--- config.mk ---
export PLATFORM = ihp-sg13g2
export DESIGN_NAME = mux2n1_arbiter_flat
export DESIGN_NICKNAME = d
export VERILOG_FILES = /design/src/rtl/mux2n1_arbiter_if.sv /design/src/rtl/mux2n1_arbiter.sv /design/src/flat_wrapper.sv
export SDC_FILE = /design/constraint.sdc
export NUM_CORES = 1
export LEC_CHECK = 0
export ABC_CLOCK_PERIOD_IN_PS = 1400
export BUFFER_PORTS_ARGS = -buffer_cell sg13g2_buf_2
export CORE_AREA = 18 18 81 84
export CTS_CLUSTER_SIZE = 6
export DETAILED_ROUTE_END_ITERATION = 7
export DIE_AREA = 0 0 99 102
export GPL_ROUTABILITY_DRIVEN = 0
export PLACE_DENSITY = 0.49
export RECOVER_POWER = 50
export SLEW_MARGIN = 20
export SYNTH_ARGS = -nofsm -noshare
export SYNTH_HDL_FRONTEND = slang
export SYNTH_SLANG_ARGS = --single-unit
--- constraint.sdc ---
create_clock -name clk_i -period 1.4 [get_ports clk_i]
set_input_delay 0.21 -clock clk_i [delete_from_list [all_inputs] [get_ports clk_i]]
set_output_delay 0.21 -clock clk_i [all_outputs]
set_load 0.01 [all_outputs]
--- src/rtl/mux2n1_arbiter_if.sv ---
// Request/data/grant bundle between two requesters and the 2:1 arbiter.
// The requesters drive the master side and the arbiter drives the slave side.
interface mux2n1_arbiter_if;
    logic       req0;
    logic       req1;
    logic [3:0] in0;
    logic [3:0] in1;
    logic       grant0;
    logic       grant1;
    logic       sel;
    logic [3:0] out_data;
    logic       out_valid;

    modport master (
        output req0, req1, in0, in1,
        input  grant0, grant1, sel, out_data, out_valid
    );

    modport slave (
        input  req0, req1, in0, in1,
        output grant0, grant1, sel, out_data, out_valid
    );
endinterface

--- src/rtl/mux2n1_arbiter.sv ---
// Two-requester round-robin arbiter that drives a shared, registered 4-bit 2:1 mux.
// The current holder is forced to hand over after HOLD_MAX cycles only while the other side waits.
module mux2n1_arbiter #(
    parameter int unsigned HOLD_MAX = 4
) (
    input logic              clk_i,
    input logic              rst_ni,
    mux2n1_arbiter_if.slave  bus
);
    localparam int unsigned     CntW     = (HOLD_MAX > 1) ? $clog2(HOLD_MAX) : 1;
    localparam logic [CntW-1:0] HoldLast = CntW'(HOLD_MAX - 1);

    typedef enum logic [1:0] {StIdle, StGnt0, StGnt1} state_e;

    state_e          state_q, state_d;
    logic            last_q, last_d;
    logic [CntW-1:0] hold_q, hold_d;
    logic            sel_q, sel_d;
    logic [3:0]      out_q, out_d;
    logic            valid_q, valid_d;

    always_comb begin
        state_d = state_q;
        unique case (state_q)
            StIdle: begin
                if (bus.req0 && bus.req1) state_d = last_q ? StGnt0 : StGnt1;
                else if (bus.req0)        state_d = StGnt0;
                else if (bus.req1)        state_d = StGnt1;
            end
            StGnt0: begin
                if (!bus.req0)                      state_d = bus.req1 ? StGnt1 : StIdle;
                else if (bus.req1 && hold_q == HoldLast) state_d = StGnt1;
            end
            StGnt1: begin
                if (!bus.req1)                      state_d = bus.req0 ? StGnt0 : StIdle;
                else if (bus.req0 && hold_q == HoldLast) state_d = StGnt0;
            end
            default: state_d = StIdle;
        endcase
    end

    always_comb begin
        last_d = last_q;
        sel_d  = sel_q;
        hold_d = hold_q;
        if (state_d != state_q) begin
            hold_d = '0;
            if (state_d == StGnt0) begin
                last_d = 1'b0;
                sel_d  = 1'b0;
            end else if (state_d == StGnt1) begin
                last_d = 1'b1;
                sel_d  = 1'b1;
            end
        end else if (hold_q != HoldLast) begin
            hold_d = hold_q + CntW'(1);
        end
    end

    // Data is captured only while the owner is still requesting.
    always_comb begin
        out_d   = out_q;
        valid_d = 1'b0;
        if (state_q == StGnt0 && bus.req0) begin
            out_d   = bus.in0;
            valid_d = 1'b1;
        end else if (state_q == StGnt1 && bus.req1) begin
            out_d   = bus.in1;
            valid_d = 1'b1;
        end
    end

    always_ff @(posedge clk_i or negedge rst_ni) begin
        if (!rst_ni) begin
            state_q <= StIdle;
            last_q  <= 1'b1;
            hold_q  <= '0;
            sel_q   <= 1'b0;
            out_q   <= 4'h0;
            valid_q <= 1'b0;
        end else begin
            state_q <= state_d;
            last_q  <= last_d;
            hold_q  <= hold_d;
            sel_q   <= sel_d;
            out_q   <= out_d;
            valid_q <= valid_d;
        end
    end

    assign bus.grant0    = (state_q == StGnt0);
    assign bus.grant1    = (state_q == StGnt1);
    assign bus.sel       = sel_q;
    assign bus.out_data  = out_q;
    assign bus.out_valid = valid_q;
endmodule

--- src/flat_wrapper.sv ---
// flat-port wrapper written by rule: the top's interface ports become plain ports
module mux2n1_arbiter_flat 
#(
    parameter int unsigned HOLD_MAX = 4
)
  (clk_i, rst_ni, bus_req0, bus_req1, bus_in0, bus_in1, bus_grant0, bus_grant1, bus_sel, bus_out_data, bus_out_valid);
  mux2n1_arbiter_if bus_i ();
  input logic clk_i;
  input logic rst_ni;
  input wire logic [$bits(bus_i.req0)-1:0] bus_req0;
  input wire logic [$bits(bus_i.req1)-1:0] bus_req1;
  input wire logic [$bits(bus_i.in0)-1:0] bus_in0;
  input wire logic [$bits(bus_i.in1)-1:0] bus_in1;
  output wire logic [$bits(bus_i.grant0)-1:0] bus_grant0;
  output wire logic [$bits(bus_i.grant1)-1:0] bus_grant1;
  output wire logic [$bits(bus_i.sel)-1:0] bus_sel;
  output wire logic [$bits(bus_i.out_data)-1:0] bus_out_data;
  output wire logic [$bits(bus_i.out_valid)-1:0] bus_out_valid;
  assign bus_i.req0 = bus_req0;
  assign bus_i.req1 = bus_req1;
  assign bus_i.in0 = bus_in0;
  assign bus_i.in1 = bus_in1;
  assign bus_grant0 = bus_i.grant0;
  assign bus_grant1 = bus_i.grant1;
  assign bus_sel = bus_i.sel;
  assign bus_out_data = bus_i.out_data;
  assign bus_out_valid = bus_i.out_valid;
  mux2n1_arbiter #(.HOLD_MAX(HOLD_MAX)) u_core (.clk_i(clk_i), .rst_ni(rst_ni), .bus(bus_i));
endmodule
==> flow_metrics.tcl, run 1 <==
set metrics [dict create \
    status "complete, no violations" \
    synth_ff_type "dfrbpq_1" \
    floorplan.initialDensity_pct 29.41 \
    syn-num-nets 85 \
    comb_power_share_pct 26.7 \
    synth.distinct_cells 22 \
    ys_top_cells_by_area "dfrbpq_1 (46%), mux2_1 (12%), nand2b_1 (4.6%)" \
    wirelength_um 2293 \
    synth-seq-cells 11 \
    nNetsFinal 111 \
    maxSlewHeadroom_pct 87.81 \
    ctsResizeCount 0 \
    yosys_warnings 1 \
    clock_sinks 11 \
    fill_cells 279 \
    drv_fanout 0 \
    hold_violations 0 \
    drtAntennaViolNets 0 \
    worst_pin_slew_ps 305.7 \
    wirelength_metal2_um 1096 \
    post-route-period-util_pct 79.96 \
    finClkSkew_ps 0.6621 \
    clk_pin_slew_worst_paths_ps 70 \
    grt_first_pass_wirelength_um 3837 \
    critPathCaptureType "output pin" \
    antenna_found_initial 0 \
    grt_util_all_layers_pct 3.400 \
    place.port_buffers 19 \
    metal3_length_um 1180 \
    cts_root_buf "buf_2" \
    dp_hpwl_um 1806 \
    viasPerCell 5.990 \
    drv_cap 0 \
    nWellTaps 0 \
    cp_data_required_time_ps 1190 \
    io_pins 20 \
    route.detailed.drc 0 \
    power_density_nw_per_um2 697.3 \
    switching_share_pct 24.17 \
    wl_metal4_um 15 \
    clock_path_buffers 2 \
    drt_pass1_iterations 4 \
    synth_area_per_cell_um2 16.16 \
    cpMaxStageDelayCell "dfrbpq_1" \
    p_int_uw 732.9 \
    critical_path.max_stage_delay_ps 220 \
    drtIter0Drc 54 \
    grt_overflow 0 \
    cts_tree "built" \
    die_area_um2 10100 \
    yosysMostFrequentCell "dfrbpq_1" \
    rsz0062_at_grt "false" \
    final_util_pct 34.57 \
    slew_viol_final 0 \
    final.setup.tns_ps 0 \
    p_leak_uw 0.1668 \
    cp_max_fo 8 \
    cts_setup_buffers 0 \
    clock_power_share_pct 11.9 \
    area_delta_synth_final_pct 17.54 \
    die_w_um 99 \
    worstHoldPathType "in2reg" \
    yosysTopAreaCell "dfrbpq_1" \
    p_switching_uw 233.6 \
    rows 17 \
    dr_total_vias 587 \
    placed_cells_incl_taps 94 \
    ys_seq_area_share_pct 45.70 \
    setup_viol 0 \
    critPathKind "reg2out" \
    cts-buffers-inserted 3 \
    pwr-share-seq_pct 61.4 \
    fin_cells 98 \
    grt_max_degree 9 \
    synth_top_area_share_pct 45.70 \
    layout-drive-gt1-share_pct 19.39 \
    synthTopCellsByCount "dfrbpq_1 (11), mux2_1 (8), nand2_1 (6), nand2b_1 (6), nand3_1 (6)" \
    crit_path_start_kind "flip-flop" \
    critPathMostFrequentCell "buf_1" \
    antennaDiodeCount 0 \
    clock.fmax_mhz 893.4 \
    syn-cell-area_um2 1179 \
    cts_htree_levels 1 \
    grt_pass1_vias 635 \
    cp_cell_sequence "buf_1 > buf_1 > nor2b_1 > buf_2" \
    fin_crit_ps 1119 \
    die-height_um 102 \
    coreArea_um2 4010 \
    wl_per_cell_um 23.40 \
    insertion_delay_ps 170 \
    cp.arrival_ps 910 \
    holdBufCountCts 0 \
    syn_inst 73 \
    max-vdd-ir-drop_v 0.003598 \
]
## metrics by stage
stage               hold slack (ps)  setup slack, ps  cell area [µm²]  total power [µW]
global route                  211.6            146.7             1386              1030
floorplan                     302.7            603.2             1179             767.0
finish                        228.6            280.6             1386             966.7
CTS                           224.3            267.5             1395             985.1
detailed placement            313.8            409.2             1363             872.6
global placement              309.3            405.0             1363             874.7
## area by class of cell
cell class | instances | area [µm²] | area share (%)
flip-flops and latches | 11 | 538.9 | 38.87
repair buffers | 26 | 214.1 | 15.45
inverters | 4 | 21.77 | 1.571
clock buffers | 3 | 27.22 | 1.963
multi-input cells | 53 | 578.8 | 41.75
clock inverters | 1 | 5.443 | 0.3927
## power by group through the flow
stage          sequential [µW]  combinational, µW  clock [µW]
2_1_floorplan              607                160           0
3_3_place_gp               604                271           0
3_5_place_dp               603                269           0
4_1_cts                    596                271         118
5_1_grt                    605                291         133
6_report                   593                258         115
## worst paths after layout
check	from	to	slack (ps)	depth (start not counted)
setup / recovery	u_core.state_q[0]$_DFF_PN0_	bus_grant0	280	4
min in group asynchronous	rst_ni	u_core.bus.out_data[1]$_DFFE_PN0P_	300	1
hold reg to reg	u_core.bus.sel$_DFFE_PN0P_	u_core.bus.sel$_DFFE_PN0P_	320	2
setup reg to reg	u_core.state_q[0]$_DFF_PN0_	u_core.state_q[0]$_DFF_PN0_	380	6
max in group asynchronous	rst_ni	u_core.bus.sel$_DFFE_PN0P_	820	2
hold / removal	bus_in0[0]	u_core.bus.out_data[0]$_DFFE_PN0P_	230	2
## worst max-delay path, delay by kind of cell, from the launching register on
kind                   cells  cell delay (ps)
buffers and inverters      3              410
flip-flops                 1              220
AND/OR/NAND/NOR            1              120
## placed cells by master (no fill, tap or decap)
| master | n |
|---|---|
| nand3b_1 | 2 |
| nand2_1 | 6 |
| and4_1 | 1 |
| nor4_1 | 1 |
| a21oi_1 | 4 |
| nor2b_2 | 1 |
| inv_1 | 5 |
| dfrbpq_1 | 11 |
| a21o_1 | 2 |
| a22oi_1 | 2 |
| nand2b_1 | 6 |
| nor2b_1 | 4 |
| a221oi_1 | 1 |
| buf_2 | 17 |
| nand2_2 | 1 |
| nand3_1 | 6 |
| o21ai_1 | 3 |
| mux2_1 | 8 |
| buf_1 | 12 |
| nand4_1 | 1 |
| nor3_1 | 3 |
| nor2_1 | 1 |
## state kept, by name (all words and copies together), names as in the netlist
name	flops
u_core.bus.out_data	4
u_core.bus.out_valid	1
u_core.bus.sel	1
u_core.hold_q	2
u_core.last_q	1
u_core.state_q	2
## routing by layer
metal	up-vias	track usage (%)	share of wire (%)
Metal2	272	7.992	48
Metal4	0	0	0.65
Metal5	-	0	0
Metal3	2	5.797	51
Metal1	313	-	-
## kinds of logic (layout without fill, tap and decap cells)
group / count (synthesis) / after routing / share of synthesized area, %
flops: 11 / 11 / 45.70
mux: 8 / 8 / 12.31
simple gates: 33 / 33 / 26.16
compound gates: 12 / 12 / 10.61
buf+inv: 9 / 34 / 5.231
Power figures use the tool's default switching activity.
==> inputs of run 2 (changes only) <==
- ABC_CLOCK_PERIOD_IN_PS: 1400 -> 990
- PLACE_DENSITY: 0.49 -> 0.5
- clock period: 1.4 -> 0.99 ns (I/O delays scaled with it)
==> flow_metrics.tcl, run 2 (same netlist as run 1, synthesis figures left out) <==
set metrics [dict create \
    viasPerCell 5.657 \
    max-vdd-ir-drop_v 0.006225 \
    layout.cells.most_common "buf_2" \
    setup_viol 0 \
    placed_area_um2 1393 \
    critical_path.max_stage_delay_ps 200 \
    slew_viol_final 0 \
    cp_max_fo 8 \
    final_cell_mix "buf_2 (19), buf_1 (13), dfrbpq_1 (10)" \
    post-route-period-util_pct 92.08 \
    nNetsFinal 115 \
    cpMaxStageDelayCell "dfrbpq_1" \
    wirelength_um 2352 \
    cp.arrival_ps 760 \
    antenna_found_initial 0 \
    clock.fmax_mhz 1097 \
    drv_fanout 0 \
    wl_metal4_um 14 \
    floorplan.initialDensity_pct 29.41 \
    area_delta_synth_final_pct 21.08 \
    insertion_delay_ps 170 \
    cts_htree_levels 1 \
    clock_path_buffers 2 \
    cp_data_required_time_ps 840 \
    hold_violations 0 \
    fin_cells 102 \
    worst_pin_slew_ps 219.7 \
    worst-r2r-setup-slack_ps 80 \
    grt_max_degree 9 \
    rsz0062_at_grt "false" \
    hold_path_startpoint "bus_in0[3]" \
    die_w_um 99 \
    r2r_end "u_core.bus.out_data[2]$_DFFE_PN0P_" \
    crit_path_start_kind "flip-flop" \
    drt_pass1_iterations 4 \
    cts_root_buf "buf_2" \
    clock_sinks 11 \
    fill_cells 277 \
    largest_reg_flops 4 \
    p_leak_uw 0.1654 \
    wirelength_metal2_um 1107 \
    cts-buffers-inserted 3 \
    hold-path-cell-count 2 \
    dr.max_layer_used "Metal4" \
    die_area_um2 10100 \
    rr_startpoint "u_core.state_q[1]$_DFF_PN0_" \
    finClkSkew_ps 10.14 \
    coreArea_um2 4010 \
    critPathMostFrequentCell "buf_2" \
    rows 17 \
    hold_slack_ps 161.4 \
    fin_crit_ps 911.6 \
    metal3_length_um 1231 \
    stdcell_area_um2 1428 \
    wl_per_cell_um 23.06 \
    power_uw 1389 \
    place.port_buffers 19 \
    grt_pass1_vias 604 \
    grt_first_pass_wirelength_um 3823 \
    antennaDiodeCount 0 \
    die-height_um 102 \
    critPathKind "reg2out" \
    cp_cell_sequence "buf_1 > buf_2 > nor2b_1 > buf_2" \
    route.detailed.drc 0 \
    ff2ff_path_depth 4 \
    placed_cells_incl_taps 98 \
    power_density_nw_per_um2 972.5 \
    layout-drive-gt1-share_pct 22.55 \
    cts_tree "built" \
    clk_pin_slew_worst_paths_ps 70 \
    grt_overflow 0 \
    dp_hpwl_um 1856 \
    dr_total_vias 577 \
    cp_num_buf_inv 3 \
    critPathLaunch "u_core.state_q[1]$_DFF_PN0_" \
    status "complete, no violations" \
    nWellTaps 0 \
    cpLargestDelayFamily "buffers and inverters" \
    grt_util_all_layers_pct 3.494 \
    drv_cap 0 \
    critPathCaptureType "output pin" \
    drtIter0Drc 49 \
    worstHoldPathType "in2reg" \
    maxSlewHeadroom_pct 91.24 \
    io_pins 20 \
    final.setup.tns_ps 0 \
    drtAntennaViolNets 0 \
    hold_path_end "u_core.bus.out_data[3]$_DFFE_PN0P_" \
]
-- run 2: cell types whose count changed in the layout (fill, tap and decap cells not counted), sizes merged --
cell	change
buf	+4
-- run 2: report_power, final --
group | switching [µW] | internal [µW]
registers | 47.6 | 774
clock network | 97.7 | 63.8
logic | 189 | 216
total | 335 | 1050
-- run 2: how the worst max path moves through the flow --
stage | endpoint | slack [ps] | cells after the start
final | bus_grant0 | 80 | 4
after global routing | bus_grant0 | 10 | 4
after CTS | bus_grant0 | 10 | 4
after detailed placement | u_core.bus.out_data[1]$_DFFE_PN0P_ | 100 | 4
after global placement | u_core.state_q[0]$_DFF_PN0_ | 100 | 5
after floorplan | u_core.bus.out_data[0]$_DFFE_PN0P_ | 190 | 4
-- run 2: worst reg2reg max path, stage by stage (launching register included) --
cell and delay (ps):
dfrbpq_1 200, buf_1 140, nand3b_1 100, buf_1 150, mux2_1 190
-- run 2: per-layer routing --
metal	global-route usage (%)	vias up
Metal2	8.510	251
Metal4	0	0
Metal1	-	323
Metal5	0	-
Metal3	5.723	3
-- run 2: metrics by stage --
stage | utilization, % | worst slack [ps]
finish | 35.61 | 78.40
floorplan | - | 193.2
global placement | 34.75 | 103.7
detailed placement | 34.75 | 101.1
global route | 35.61 | 13.74
CTS | 35.61 | 13.87
-- run 2: repair_timing --
item,4_1_cts,5_1_grt
hold buffers,0,0
pin swaps,0,0
setup buffers,0,0
resized for setup,1,4
endpoints found under the setup margin,1,1
-- run 2: final cells by class --
| class | instances | area, µm² | share of cell area [%] |
|---|---|---|---|
| repair buffers | 30 | 254.0 | 17.79 |
| inverters | 4 | 21.77 | 1.525 |
| flip-flops and latches | 11 | 540.7 | 37.87 |
| clock buffers | 3 | 27.22 | 1.906 |
| multi-input cells | 53 | 578.8 | 40.53 |
| clock inverters | 1 | 5.443 | 0.3812 |
==> inputs of run 3 (changes only) <==
- ABC_CLOCK_PERIOD_IN_PS: 990 -> 800
- SETUP_SLACK_MARGIN: default -> 0.3
- clock period: 0.99 -> 0.8 ns (I/O delays scaled with it)
==> flow_metrics.tcl, run 3 (same netlist as run 1, synthesis figures left out) <==
set metrics [dict create \
    status "complete, but fails checks" \
    failed_checks "negative setup slack" \
    final.setup.tns_ps -88.97 \
    worstHoldPathType "in2reg" \
    die-height_um 102 \
    insertion_delay_ps 170 \
    critPathKind "reg2reg" \
    drtAntennaViolNets 0 \
    route.detailed.drc 0 \
    pwr-share-seq_pct 54.7 \
    rr_startpoint "u_core.state_q[1]$_DFF_PN0_" \
    grt_max_degree 9 \
    floorplan.initialDensity_pct 29.41 \
    cp_max_fo 5 \
    drv_fanout 0 \
    clock_power_share_pct 10.1 \
    switching_share_pct 23.54 \
    drv_cap 0 \
    cts-buffers-inserted 3 \
    clk_pin_slew_worst_paths_ps 70 \
    antenna_found_initial 0 \
    cp_data_required_time_ps 850 \
    viasPerCell 5.583 \
    area_delta_synth_final_pct 42.62 \
    post-route-period-util_pct 103.2 \
    worst-r2r-setup-slack_ps -30 \
    power_density_nw_per_um2 1142 \
    grt_pass1_vias 694 \
    grt_util_all_layers_pct 3.692 \
    maxSlewHeadroom_pct 90.93 \
    nWellTaps 0 \
    dp_hpwl_um 1931 \
    critPathCaptureType "flip-flop" \
    holdBufCountCts 0 \
    hold_path_end "u_core.bus.out_data[1]$_DFFE_PN0P_" \
    hold-path-cell-count 2 \
    rows 17 \
    comb_power_share_pct 35.2 \
    rsz0062_at_grt "true" \
    largest_reg_flops 4 \
    slew_viol_final 0 \
    cts_htree_levels 1 \
    grt_first_pass_wirelength_um 4096 \
    place.port_buffers 19 \
    antennaDiodeCount 0 \
    io_pins 20 \
    hold_violations 0 \
    p_switching_uw 452.2 \
    p_leak_uw 0.1557 \
    setup_viol 6 \
    clock_sinks 11 \
    final_cell_mix "buf_2 (26), buf_1 (14), mux2_1 (8)" \
    r2r_end "u_core.bus.out_data[3]$_DFFE_PN0P_" \
    wl_per_cell_um 21.87 \
    nNetsFinal 128 \
    dp_slack_ps -27.91 \
    grt_overflow 0 \
    p_int_uw 1469 \
    worst_pin_slew_ps 227.5 \
    cts_tree "built" \
    dr_total_vias 642 \
    clock_path_buffers 2 \
    clock.fmax_mhz 1211 \
    setup_ws_ps -25.98 \
    die_area_um2 10100 \
    wirelength_um 2515 \
    die_w_um 99 \
    hold_path_startpoint "bus_in0[1]" \
    cp.arrival_ps 880 \
    layout.cells.most_common "buf_2" \
    ff2ff_path_depth 4 \
    max-vdd-ir-drop_v 0.01001 \
    drtIter0Drc 47 \
    coreArea_um2 4010 \
    cts_root_buf "buf_2" \
    finClkSkew_ps 7.622 \
    drt_pass1_iterations 4 \
    fin_crit_ps 826.0 \
    crit_path_start_kind "flip-flop" \
    layout-drive-gt1-share_pct 40.00 \
]
## run 3: stage by stage
step                      cells  utilization, %  instance area [µm²]  power [µW]  hold WS, ps
after floorplan              73               -                 1207        1367        217.0
after global placement      101           36.47                 1462        1590        311.7
after detailed placement    101           36.47                 1462        1594        310.2
after CTS                   114           41.72                 1673        1930        133.7
after global routing        115           41.95                 1682        2028        118.9
final                       115           41.95                 1682        1921        135.0
## run 3: worst max-delay path, cell delays in order (launching register included)
cell and delay (ps):
dfrbpq_2 210, nor2b_2 120, nand2_2 110, mux2_1 150, mux2_1 110
## run 3: metal layers
layer / routed length (µm) / GRT usage, % / vias to the layer above
Metal5: 0 / 0 / -
Metal4: 15 / 0 / 0
Metal3: 1181 / 5.648 / 4
Metal2: 1318 / 9.497 / 288
Metal1: - / - / 350
## run 3: power groups by stage
stage / clock (µW) / sequential, µW / combinational (µW)
2_1_floorplan: 0 / 1070 / 295
3_3_place_gp: 0 / 1070 / 521
3_5_place_dp: 0 / 1070 / 526
4_1_cts: 199 / 1050 / 677
5_1_grt: 225 / 1070 / 737
6_report: 194 / 1050 / 676
## run 3: what timing repair did
item	4_1_cts	5_1_grt
endpoints found under the setup margin	19	19
pin swaps	7	3
gates resized for setup	13	2
setup buffers	9	1
## run 3: worst max path at each step
stage          slack (ps)  cells past startpoint                   startpoint                                 end
2_1_floorplan           8                      4  u_core.state_q[1]$_DFF_PN0_  u_core.bus.out_data[0]$_DFFE_PN0P_
3_5_place_dp          -30                      4  u_core.state_q[1]$_DFF_PN0_  u_core.bus.out_data[3]$_DFFE_PN0P_
6_report              -30                      4  u_core.state_q[1]$_DFF_PN0_  u_core.bus.out_data[3]$_DFFE_PN0P_
5_1_grt               -80                      4  u_core.state_q[1]$_DFF_PN0_  u_core.bus.out_data[3]$_DFFE_PN0P_
3_3_place_gp            9                      4  u_core.state_q[1]$_DFF_PN0_  u_core.bus.out_data[3]$_DFFE_PN0P_
4_1_cts               -30                      4  u_core.state_q[1]$_DFF_PN0_  u_core.bus.out_data[3]$_DFFE_PN0P_
## run 3: cell type report
class                           count  area (µm²)
Timing Repair Buffer               43       473.6
Clock inverter                      1       5.443
Clock buffer                        3       27.22
Fill cell                         256        2328
Multi-Input combinational cell     53       606.0
Inverter                            4       21.77
Sequential cell                    11       547.9
